$ cat src/rtl/spi_pkg.sv
// ---------------------------------------------------------------------------
// spi_pkg
// Shared SPI definitions for the on-chip SPI master and slave blocks.
//   SPI_WIDTH        default bits per transfer
//   SPI_SYNC_STAGES  default synchronizer depth for pins from the master
//   SPI_CPOL/CPHA    link mode (mode 0: SCK idles low, sample on rising edge)
//   spi_state_e      frame state encoding (IDLE / ACTIVE)
// ---------------------------------------------------------------------------
package spi_pkg;

    localparam int SPI_WIDTH       = 8;
    localparam int SPI_SYNC_STAGES = 2;

    localparam bit SPI_CPOL = 1'b0;
    localparam bit SPI_CPHA = 1'b0;

    typedef enum logic {
        IDLE   = 1'b0,
        ACTIVE = 1'b1
    } spi_state_e;

endpackage

$ cat src/rtl/spi_slave_m_if.sv
// ---------------------------------------------------------------------------
// spi_slave_m_if
// Bundles the SPI pins and the local byte interface of the SPI slave.
//   sck, cs, mosi  pins driven by the SPI master (cs active low)
//   miso           pin driven back to the master, MSB first
//   dout           reply byte supplied by local logic
//   din            last complete byte received
//   done           one-clock strobe when din updates
//   busy           high while a frame is active
// The master modport is the view of everything outside the slave: the
// remote master on the pins plus the local logic that supplies dout.
// ---------------------------------------------------------------------------
interface spi_slave_m_if
    import spi_pkg::*;
#(
    parameter int WIDTH = SPI_WIDTH
);

    logic             sck;
    logic             cs;
    logic             mosi;
    logic             miso;
    logic [WIDTH-1:0] dout;
    logic [WIDTH-1:0] din;
    logic             done;
    logic             busy;

    modport slave (
        input  sck, cs, mosi, dout,
        output miso, din, done, busy
    );

    modport master (
        output sck, cs, mosi, dout,
        input  miso, din, done, busy
    );

endinterface

$ cat src/rtl/spi_sync_m.sv
// ---------------------------------------------------------------------------
// spi_sync_m
// N-stage single-bit synchronizer into the clk domain.
//   clk  system clock
//   rst  asynchronous active-high reset, clears every stage to 0
//   d    asynchronous input bit
//   q    synchronized output (last stage)
// ---------------------------------------------------------------------------
module spi_sync_m #(
    parameter int STAGES = 2
) (
    input  logic clk,
    input  logic rst,
    input  logic d,
    output logic q
);

    logic [STAGES-1:0] ff;

    // NOTE: clearing the chain to 0 (not to the idle level of CS) means a CS
    // pin held low across reset produces no falling edge, so the slave stays
    // idle until the master starts a fresh frame.
    always_ff @(posedge clk or posedge rst) begin
        if (rst) begin
            ff <= '0;
        end else begin
            ff <= {ff[STAGES-2:0], d};
        end
    end

    assign q = ff[STAGES-1];

endmodule

$ cat src/rtl/spi_slave_m.sv
// ---------------------------------------------------------------------------
// spi_slave_m
// Byte-oriented mode-0 SPI slave running in the system clock domain.
// Shifts a byte in on MOSI while shifting a preloaded reply out on MISO,
// and supports back-to-back bytes inside one CS frame.
//   clk       system clock, all state on rising edge
//   rst       asynchronous active-high reset
//   bus.sck   SPI clock from master (idle low)
//   bus.cs    chip select from master, active low
//   bus.mosi  serial data from master
//   bus.miso  serial data to master, MSB first
//   bus.dout  reply byte, loaded at frame start and at each byte boundary
//   bus.din   last complete received byte
//   bus.done  one-clock pulse when din updates
//   bus.busy  high while a frame is active
// ---------------------------------------------------------------------------
module spi_slave_m
    import spi_pkg::*;
#(
    parameter int WIDTH       = SPI_WIDTH,
    parameter int SYNC_STAGES = SPI_SYNC_STAGES
) (
    input  logic              clk,
    input  logic              rst,
    spi_slave_m_if.slave      bus
);

    localparam int               CNT_W    = $clog2(WIDTH);
    localparam logic [CNT_W-1:0] LAST_BIT = CNT_W'(WIDTH - 1);

    logic sck_s, cs_s, mosi_s;
    logic sck_d, cs_d;
    logic sck_rise, sck_fall, cs_rise, cs_fall;

    spi_sync_m #(.STAGES(SYNC_STAGES)) u_sync_sck  (.clk(clk), .rst(rst), .d(bus.sck),  .q(sck_s));
    spi_sync_m #(.STAGES(SYNC_STAGES)) u_sync_cs   (.clk(clk), .rst(rst), .d(bus.cs),   .q(cs_s));
    spi_sync_m #(.STAGES(SYNC_STAGES)) u_sync_mosi (.clk(clk), .rst(rst), .d(bus.mosi), .q(mosi_s));

    // NOTE: every register here uses non-blocking assignment so the edge
    // detector and the FSM all see the pre-edge values in the same cycle.
    always_ff @(posedge clk or posedge rst) begin
        if (rst) begin
            sck_d <= 1'b0;
            cs_d  <= 1'b0;
        end else begin
            sck_d <= sck_s;
            cs_d  <= cs_s;
        end
    end

    assign sck_rise =  sck_s & ~sck_d;
    assign sck_fall = ~sck_s &  sck_d;
    assign cs_rise  =  cs_s  & ~cs_d;
    assign cs_fall  = ~cs_s  &  cs_d;

    spi_state_e       state;
    logic [CNT_W-1:0] bit_cnt;
    logic [WIDTH-1:0] tx_sr;
    // Only the low WIDTH-1 bits of the receive history are ever needed:
    // the newest bit completes the byte straight into din.
    logic [WIDTH-2:0] rx_sr;
    logic [WIDTH-1:0] rx_next;
    logic             reload;
    logic             miso_q;
    logic [WIDTH-1:0] din_q;
    logic             done_q;
    logic             busy_q;

    assign rx_next = {rx_sr, mosi_s};

    always_ff @(posedge clk or posedge rst) begin
        if (rst) begin
            state   <= IDLE;
            bit_cnt <= '0;
            tx_sr   <= '0;
            rx_sr   <= '0;
            reload  <= 1'b0;
            miso_q  <= 1'b0;
            din_q   <= '0;
            done_q  <= 1'b0;
            busy_q  <= 1'b0;
        end else begin
            done_q <= 1'b0;
            case (state)
                IDLE: begin
                    if (cs_fall) begin
                        state   <= ACTIVE;
                        busy_q  <= 1'b1;
                        tx_sr   <= bus.dout;
                        bit_cnt <= '0;
                        reload  <= 1'b0;
                        miso_q  <= bus.dout[WIDTH-1];
                    end
                end
                ACTIVE: begin
                    // CS release takes priority over any SCK edge seen in the
                    // same cycle; a partial byte is simply dropped.
                    if (cs_rise) begin
                        state   <= IDLE;
                        busy_q  <= 1'b0;
                        bit_cnt <= '0;
                        reload  <= 1'b0;
                        miso_q  <= 1'b0;
                    end else if (sck_rise) begin
                        rx_sr <= rx_next[WIDTH-2:0];
                        if (bit_cnt == LAST_BIT) begin
                            din_q   <= rx_next;
                            done_q  <= 1'b1;
                            bit_cnt <= '0;
                            reload  <= 1'b1;
                        end else begin
                            bit_cnt <= bit_cnt + 1'b1;
                        end
                    end else if (sck_fall) begin
                        // The falling edge after a byte boundary presents the
                        // MSB of the next reply, which local logic may have
                        // refreshed in response to done.
                        if (reload) begin
                            tx_sr  <= bus.dout;
                            miso_q <= bus.dout[WIDTH-1];
                            reload <= 1'b0;
                        end else begin
                            tx_sr  <= tx_sr << 1;
                            miso_q <= tx_sr[WIDTH-2];
                        end
                    end
                end
                default: state <= IDLE;
            endcase
        end
    end

    assign bus.miso = miso_q;
    assign bus.din  = din_q;
    assign bus.done = done_q;
    assign bus.busy = busy_q;

endmodule

$ cat src/flat_wrapper.sv
// flat-port wrapper written by rule: the top's interface ports become plain ports
module spi_slave_m_flat import spi_pkg::*;
#(
    parameter int WIDTH       = SPI_WIDTH,
    parameter int SYNC_STAGES = SPI_SYNC_STAGES
)
  (clk, rst, bus_sck, bus_cs, bus_mosi, bus_dout, bus_miso, bus_din, bus_done, bus_busy);
  spi_slave_m_if #(.WIDTH(WIDTH)) bus_i ();
  input  logic clk;
  input  logic rst;
  input wire logic [$bits(bus_i.sck)-1:0] bus_sck;
  input wire logic [$bits(bus_i.cs)-1:0] bus_cs;
  input wire logic [$bits(bus_i.mosi)-1:0] bus_mosi;
  input wire logic [$bits(bus_i.dout)-1:0] bus_dout;
  output wire logic [$bits(bus_i.miso)-1:0] bus_miso;
  output wire logic [$bits(bus_i.din)-1:0] bus_din;
  output wire logic [$bits(bus_i.done)-1:0] bus_done;
  output wire logic [$bits(bus_i.busy)-1:0] bus_busy;
  assign bus_i.sck = bus_sck;
  assign bus_i.cs = bus_cs;
  assign bus_i.mosi = bus_mosi;
  assign bus_i.dout = bus_dout;
  assign bus_miso = bus_i.miso;
  assign bus_din = bus_i.din;
  assign bus_done = bus_i.done;
  assign bus_busy = bus_i.busy;
  spi_slave_m #(.WIDTH(WIDTH), .SYNC_STAGES(SYNC_STAGES)) u_core (.clk(clk), .rst(rst), .bus(bus_i));
endmodule
$ cat config.mk
export PLATFORM = ihp-sg13g2
export DESIGN_NAME = spi_slave_m_flat
export DESIGN_NICKNAME = d
export VERILOG_FILES = /design/src/rtl/spi_pkg.sv /design/src/rtl/spi_slave_m_if.sv /design/src/rtl/spi_sync_m.sv /design/src/rtl/spi_slave_m.sv /design/src/flat_wrapper.sv
export SDC_FILE = /design/constraint.sdc
export NUM_CORES = 1
export LEC_CHECK = 0
export ABC_CLOCK_PERIOD_IN_PS = 1550
export BUFFER_PORTS_ARGS = -buffer_cell sg13g2_buf_2
export CAP_MARGIN = 30
export CORE_ASPECT_RATIO = 1.2
export CORE_MARGIN = 24
export CORE_UTILIZATION = 55
export DETAILED_ROUTE_END_ITERATION = 12
export PLACE_DENSITY = 0.8
export SETUP_SLACK_MARGIN = 0.5
export SYNTH_ARGS = -nofsm -noshare
export SYNTH_HDL_FRONTEND = slang
export SYNTH_SLANG_ARGS = --single-unit
export TNS_END_PERCENT = 1
$ cat constraint.sdc
create_clock -name clk -period 1.55 [get_ports clk]
set_clock_uncertainty 0.15 [all_clocks]
set_input_delay 0.31 -clock clk [delete_from_list [all_inputs] [get_ports clk]]
set_output_delay 0.31 -clock clk [all_outputs]
set_load 0.005 [all_outputs]
==> reports/results.txt, run 1 <==
Metal4 wire length: 181 um
Gr ovfl total: 0
Fin crit share: 73.4%
Area of the core: 4940 um2
CTS tree: done
WL Metal2: 2.21 mm
Die width: 114 um
Mapped cell area: 2830 um2
Number of global-route vias before repair: 1050
Power Dens Cells: 693 nW/um2
Max incr delay on CP: 190 ps
Cell mode on critical path: buf_1
DR vias: 1001
Num rows: 20
Yosys reg bits: 38
Commonest non-fill, non-tap cells in the layout: 33 x dfrbpq_1, 29 x mux2_1, 26 x buf_2
Multi-input logic area: 909 um2
Placed cell area: 3090 um2
Drt initial violations: 146
First-pass GRT wire length: 6.80 mm
Post-Route Utilization: 67.5%
Worst setup SP type: flip-flop
Final Total Pwr: 2.31 mW
Sequential fraction of the synthesis area: 65.7%
Pin count of the biggest net entering global routing: 9
Main area contributors after synthesis: dfrbpq_1 66%, mux2_1 19%, a21o_1 2.2%
Layout Nets: 176
Pins Over Slew Limit: 0
Layout fillers: 229
Worst skew pair latency: 220 ps
Final setup viols: 0
Total GRT Usage: 4.48%
Synth cell types: 20
Avg WL per Cell: 26.0 um
WP buf/inv: 5
Fmax: 879 MHz
Worst hold path class: in2reg
Element type at the critical path end: flip-flop
Clock Sink Count: 38
Well Taps: 0
HPWL after DPL: 3.07 mm
Combinational Power Share: 10.4%
H-tree depth: 3
Clk root buf: buf_4
Finished Cell Area: 3330 um2
DR vias/cell: 6.14
Switch share: 15.7%
Max-fanout violation count: 0
# IOs: 24
Ant diodes: 0
Setup CP Type: reg2reg
Worst hold margin: 28.3 ps
Clk pwr share: 18.1%
Post-Synthesis Cells: 112
Area Overhead vs Synth: 17.7%
Post-Syn Nets: 125
Sequential power share: 71.5%
Number of remaining DRC errors: 0
Pleak: 122 nW
Crit-path cells: nand3b_1, buf_1, buf_2, buf_1, buf_1, buf_1, nor2b_1, a221oi_1
Final Hold Vio Count: 0
TritonRoute pass-1 iters: 4
Dpl cells: 142
Internal: 1.95 mW
Cts hold-fix bufs: 0
YS warnings: 1
Crit-path max FO: 3
Sw Pwr: 362 uW
Max Cap Viol: 0
Die area: 14400 um2
Number of port buffers: 23
Rel. slew slack: 90.8%
CTS buffer count: 9
Fin cells: 163
CTS max path bufs: 2
Critical Path AT: 1060 ps
Top Family by Delay on Critical Path: buffers and inverters
Metal3 WL post-DR: 1.85 mm
Worst slew pin tran: 232 ps
Most common cell after layout, fill and taps aside: dfrbpq_1
DP Worst Slack: 282 ps
Initial antenna violation count: 0
Share of layout cells above drive strength 1: 28.8%
RSZ-0062 raised after global routing: true
Fin crit period: 1140 ps
Register Area: 1870 um2
Final setup margin: 412 ps
Initial Utilization: 57.4%
Slowest-stage cell, CP: dfrbpq_2
Die H: 127 um
Data required, critical path: 1480 ps
Final ANT Viol Nets: 0
Post-Route WL: 4.24 mm
Setup TNS: 0 ps
Status: finished, final reports clean
Synth top area share: 65.7%
Peak VDD IR: 8.54 mV
Clock-pin slew on the worst setup and hold paths: 40 ps
Top layer in use: Metal4
Avg Inst Size Synth: 25.3 um2
Routability cong.: 0.475
Yosys top cell by area: dfrbpq_1
-- cell families after synthesis --
family                 Yosys count  synth area share (%)
buffers and inverters            7                  2.31
multiplexers                    29                  18.6
AND/OR/NAND/NOR                 22                  7.30
flip-flops                      38                  65.7
AO/OA/AOI/OAI                   16                  6.08
-- path summary, 6_finish.rpt --
check                                       start  cells after the start                     end  slack [ps]
max                                  u_core.sck_d                      8       u_core.bit_cnt[0]         410
min                                        bus_cs                      1  u_core.u_sync_cs.ff[0]          30
max reg2reg                          u_core.sck_d                      8       u_core.bit_cnt[0]         410
min reg2reg                u_core.u_sync_cs.ff[0]                      0  u_core.u_sync_cs.ff[1]          40
max in group asynchronous                     rst                      3       u_core.bit_cnt[0]         760
min in group asynchronous                     rst                      2         u_core.tx_sr[4]         190
-- worst register-to-register path, stage delays in order, from the launching register on --
cell	delay [ps]
dfrbpq_2	190
nand3b_1	140
buf_1	100
buf_2	70
buf_1	70
buf_1	60
buf_1	70
nor2b_1	80
a221oi_1	80
-- power groups by stage --
stage	Sequential [mW]	Clock [mW]	Combinational, mW
after floorplan	1.64	0	0.178
after global placement	1.66	0	0.218
after detailed placement	1.66	0	0.230
after CTS	1.65	0.431	0.239
after global routing	1.67	0.472	0.265
final	1.65	0.418	0.241
-- layer usage --
metal / vias to the layer above / GRT usage [%]
Metal1: 530 / -
Metal3: 31 / 7.04
Metal4: 0 / 0
Metal2: 440 / 11.4
Metal5: - / 0
-- cell type report --
type                    instances  area share [%]
clock inverters                 2           0.327
flip-flops and latches         38            56.1
clock buffers                   9            3.92
inverters                       3           0.925
repair buffers                 44            11.4
multi-input cells              67            27.3
-- cell usage after synthesis --
cell type / count
buf_4: 1
a22oi_1: 2
o21ai_1: 6
nor2b_2: 1
and3_1: 2
buf_1: 3
nor2_2: 1
nand3b_1: 1
a21oi_1: 2
nand2_1: 3
inv_1: 2
nand2b_1: 3
nor2_1: 3
nor2b_1: 7
a21o_1: 5
dfrbpq_1: 38
nand4_1: 1
mux2_1: 29
inv_8: 1
a221oi_1: 1
-- timing repair --
| action | CTS | global route |
|---|---|---|
| resized for setup | 10 | 2 |
| setup endpoints to repair | 25 | 26 |
| setup buffers | 7 | 3 |
| pin swaps | 2 | 1 |
-- state kept, by name, summed over array words and instances (netlist names) --
name and flops:
u_core.reload 1, u_core.bus.din 8, u_core.bus.busy 1, u_core.bus.done 1, u_core.bus.miso 1, u_core.state 1
u_core.u_sync_cs.ff 2, u_core.u_sync_sck.ff 2, u_core.tx_sr 7, u_core.u_sync_mosi.ff 2, u_core.rx_sr 7, u_core.cs_d 1
u_core.bit_cnt 3, u_core.sck_d 1
Power figures use the tool's default switching activity.
==> run 2: changes to the inputs <==
--- a/config.mk
+++ b/config.mk
@@ -5,14 +5,14 @@
 export SDC_FILE = /design/constraint.sdc
 export NUM_CORES = 1
 export LEC_CHECK = 0
-export ABC_CLOCK_PERIOD_IN_PS = 1550
+export ABC_CLOCK_PERIOD_IN_PS = 1000
 export BUFFER_PORTS_ARGS = -buffer_cell sg13g2_buf_2
 export CAP_MARGIN = 30
 export CORE_ASPECT_RATIO = 1.2
 export CORE_MARGIN = 24
-export CORE_UTILIZATION = 55
+export CORE_UTILIZATION = 50
 export DETAILED_ROUTE_END_ITERATION = 12
-export PLACE_DENSITY = 0.8
+export PLACE_DENSITY = 0.77
 export SETUP_SLACK_MARGIN = 0.5
 export SYNTH_ARGS = -nofsm -noshare
 export SYNTH_HDL_FRONTEND = slang
==> constraint.sdc (replaced) <==
create_clock -name clk -period 1 [get_ports clk]
set_clock_uncertainty 0.15 [all_clocks]
set_input_delay 0.2 -clock clk [delete_from_list [all_inputs] [get_ports clk]]
set_output_delay 0.2 -clock clk [all_outputs]
set_load 0.005 [all_outputs]
==> reports/results.txt, run 2 (synthesis gave the netlist of run 1 again) <==
Commonest non-fill, non-tap cells in the layout: 31 x dfrbpq_1, 29 x mux2_1, 26 x buf_2
Pins Over Slew Limit: 0 (unchanged)
Crit-path max FO: 7 (+4)
Share of layout cells above drive strength 1: 35.3% (+6.4 points)
Max incr delay on CP: 190 ps (about the same)
Avg WL per Cell: 25.6 um (-1.3%)
Top Family by Delay on Critical Path: simple AND/OR/NAND/NOR gates
Number of port buffers: 23 (unchanged)
Most common cell after layout, fill and taps aside: dfrbpq_1
TritonRoute pass-1 iters: 4 (unchanged)
Routability cong.: 0.494 (+4.0%)
DP Worst Slack: -103 ps (-385 ps)
H-tree depth: 3 (unchanged)
Largest register FFs: 8 (unchanged)
Die H: 130 um (+3.0%)
Rel. slew slack: 91.5% (+0.70 points)
Data required, critical path: 950 ps (-530 ps)
Ant diodes: 0 (unchanged)
Well Taps: 0 (unchanged)
Levels on crit path: 6 (-2)
CTS max path bufs: 2 (unchanged)
First-pass GRT wire length: 7.25 mm (+6.7%)
DR vias/cell: 5.95 (-3.1%)
Initial Utilization: 52.0% (-5.4 points)
Clock Sink Count: 38 (unchanged)
Worst hold stages: 1 (unchanged)
Max-fanout violation count: 0 (unchanged)
CTS tree: done
Fmax: 885 MHz (+0.71%)
Crit-path cells: nand3b_1, nor2_2, nand4_1, buf_4, inv_8, mux2_1
Fin crit share: 113% (+40 points)
Final setup viols: 26 (+26)
Worst setup SP type: flip-flop
Area Overhead vs Synth: 27.0%
Power Dens Cells: 1040 nW/um2 (+51%)
Worst r2r path cells: 6 (-2)
Worst skew pair latency: 220 ps (about the same)
Element type at the critical path end: flip-flop
Slowest-stage cell, CP: dfrbpq_2
Total GRT Usage: 4.35% (-0.13 points)
Failing checks: negative hold slack, negative setup slack
Number of global-route vias before repair: 1137 (+8.3%)
Max Cap Viol: 0 (unchanged)
Final Total Pwr: 3.76 mW (+63%)
Pin count of the biggest net entering global routing: 9 (unchanged)
Number of remaining DRC errors: 0 (unchanged)
Die width: 117 um (+2.8%)
WP buf/inv: 2 (-3)
Worst hold margin: -91.3 ps (-120 ps)
Pleak: 146 nW (+19%)
Clk root buf: buf_4
Post-Route WL: 4.44 mm (+4.7%)
Final setup margin: -130 ps (-542 ps)
Drt initial violations: 62 (-58%)
Final Hold Vio Count: 3 (+3)
Final ANT Viol Nets: 0 (unchanged)
Fin crit period: 1130 ps (-8.05 ps)
Gr ovfl total: 0 (unchanged)
Setup TNS: -2490 ps (-2490 ps)
Peak VDD IR: 15.1 mV (+76%)
# IOs: 24 (unchanged)
Num rows: 21 (+5.0%)
CTS buffer count: 9 (unchanged)
Layout Nets: 181 (+2.8%)
Critical Path AT: 1080 ps (+20 ps)
DR vias: 1029 (+2.8%)
Worst hold path class: in2reg
Area of the core: 5450 um2 (+10%)
HPWL after DPL: 3.18 mm (+3.6%)
Clock-pin slew on the worst setup and hold paths: 50 ps (about the same)
Worst slew pin tran: 214 ps (-17.4 ps)
Initial antenna violation count: 0 (unchanged)
Die area: 15200 um2 (+5.9%)
RSZ-0062 raised after global routing: true
Setup CP Type: reg2reg
Status: complete, but fails checks
==> run 2: final timing paths <==
| check | startpoint | endpoint | slack, ps |
|---|---|---|---|
| setup / recovery | u_core.sck_d | u_core.bus.din[3] | -130 |
| hold / removal | bus_sck | u_core.u_sync_sck.ff[0] | -90 |
| setup reg to reg | u_core.sck_d | u_core.bus.din[3] | -130 |
| hold reg to reg | u_core.u_sync_mosi.ff[0] | u_core.u_sync_mosi.ff[1] | 50 |
| max in group asynchronous | rst | u_core.cs_d | 510 |
| min in group asynchronous | rst | u_core.bus.miso | 80 |
==> run 2: area by class of cell <==
class | instances | area (um2)
Timing Repair Buffer | 49 | 579
Fill cell | 249 | 1850
Multi-Input combinational cell | 67 | 925
Sequential cell | 38 | 1870
Inverter | 3 | 41.7
Clock inverter | 2 | 10.9
Clock buffer | 14 | 167
==> run 2: metrics by stage <==
step | hold WS, ps | instance area (um2) | std cells | util [%]
floorplan | 33.6 | 2840 | 112 | -
global placement | 34.2 | 3240 | 156 | 59.4
detailed placement | 36.1 | 3240 | 156 | 59.4
CTS | -98.6 | 3530 | 173 | 64.8
global route | -114 | 3600 | 173 | 66.0
finish | -91.3 | 3600 | 173 | 66.0
==> run 2: metal layers <==
| layer | track usage, % | routed length (um) |
|---|---|---|
| Metal4 | 0 | 50 |
| Metal2 | 11.6 | 2590 |
| Metal5 | 0 | 0 |
| Metal3 | 6.44 | 1800 |
==> run 2: what timing repair did <==
item | CTS | global route
gates resized for setup | 20 | 12
setup endpoints to repair | 79 | 53
endpoints found under the hold margin | 3 | 3
setup buffers | 1 | 0
pin swaps | 6 | 3
==> run 2: where the power goes <==
group          total, mW  internal, mW  switching [mW]
clock              0.741         0.392           0.350
combinational      0.449         0.306           0.142
sequential          2.57          2.44           0.126
total               3.76          3.14           0.618
==> run 2: worst register-to-register path, stage delays in order (launching register included) <==
cell and delay, ps:
dfrbpq_2 190, nand3b_1 130, nor2_2 100, nand4_1 110
buf_4 150, inv_8 30, mux2_1 150
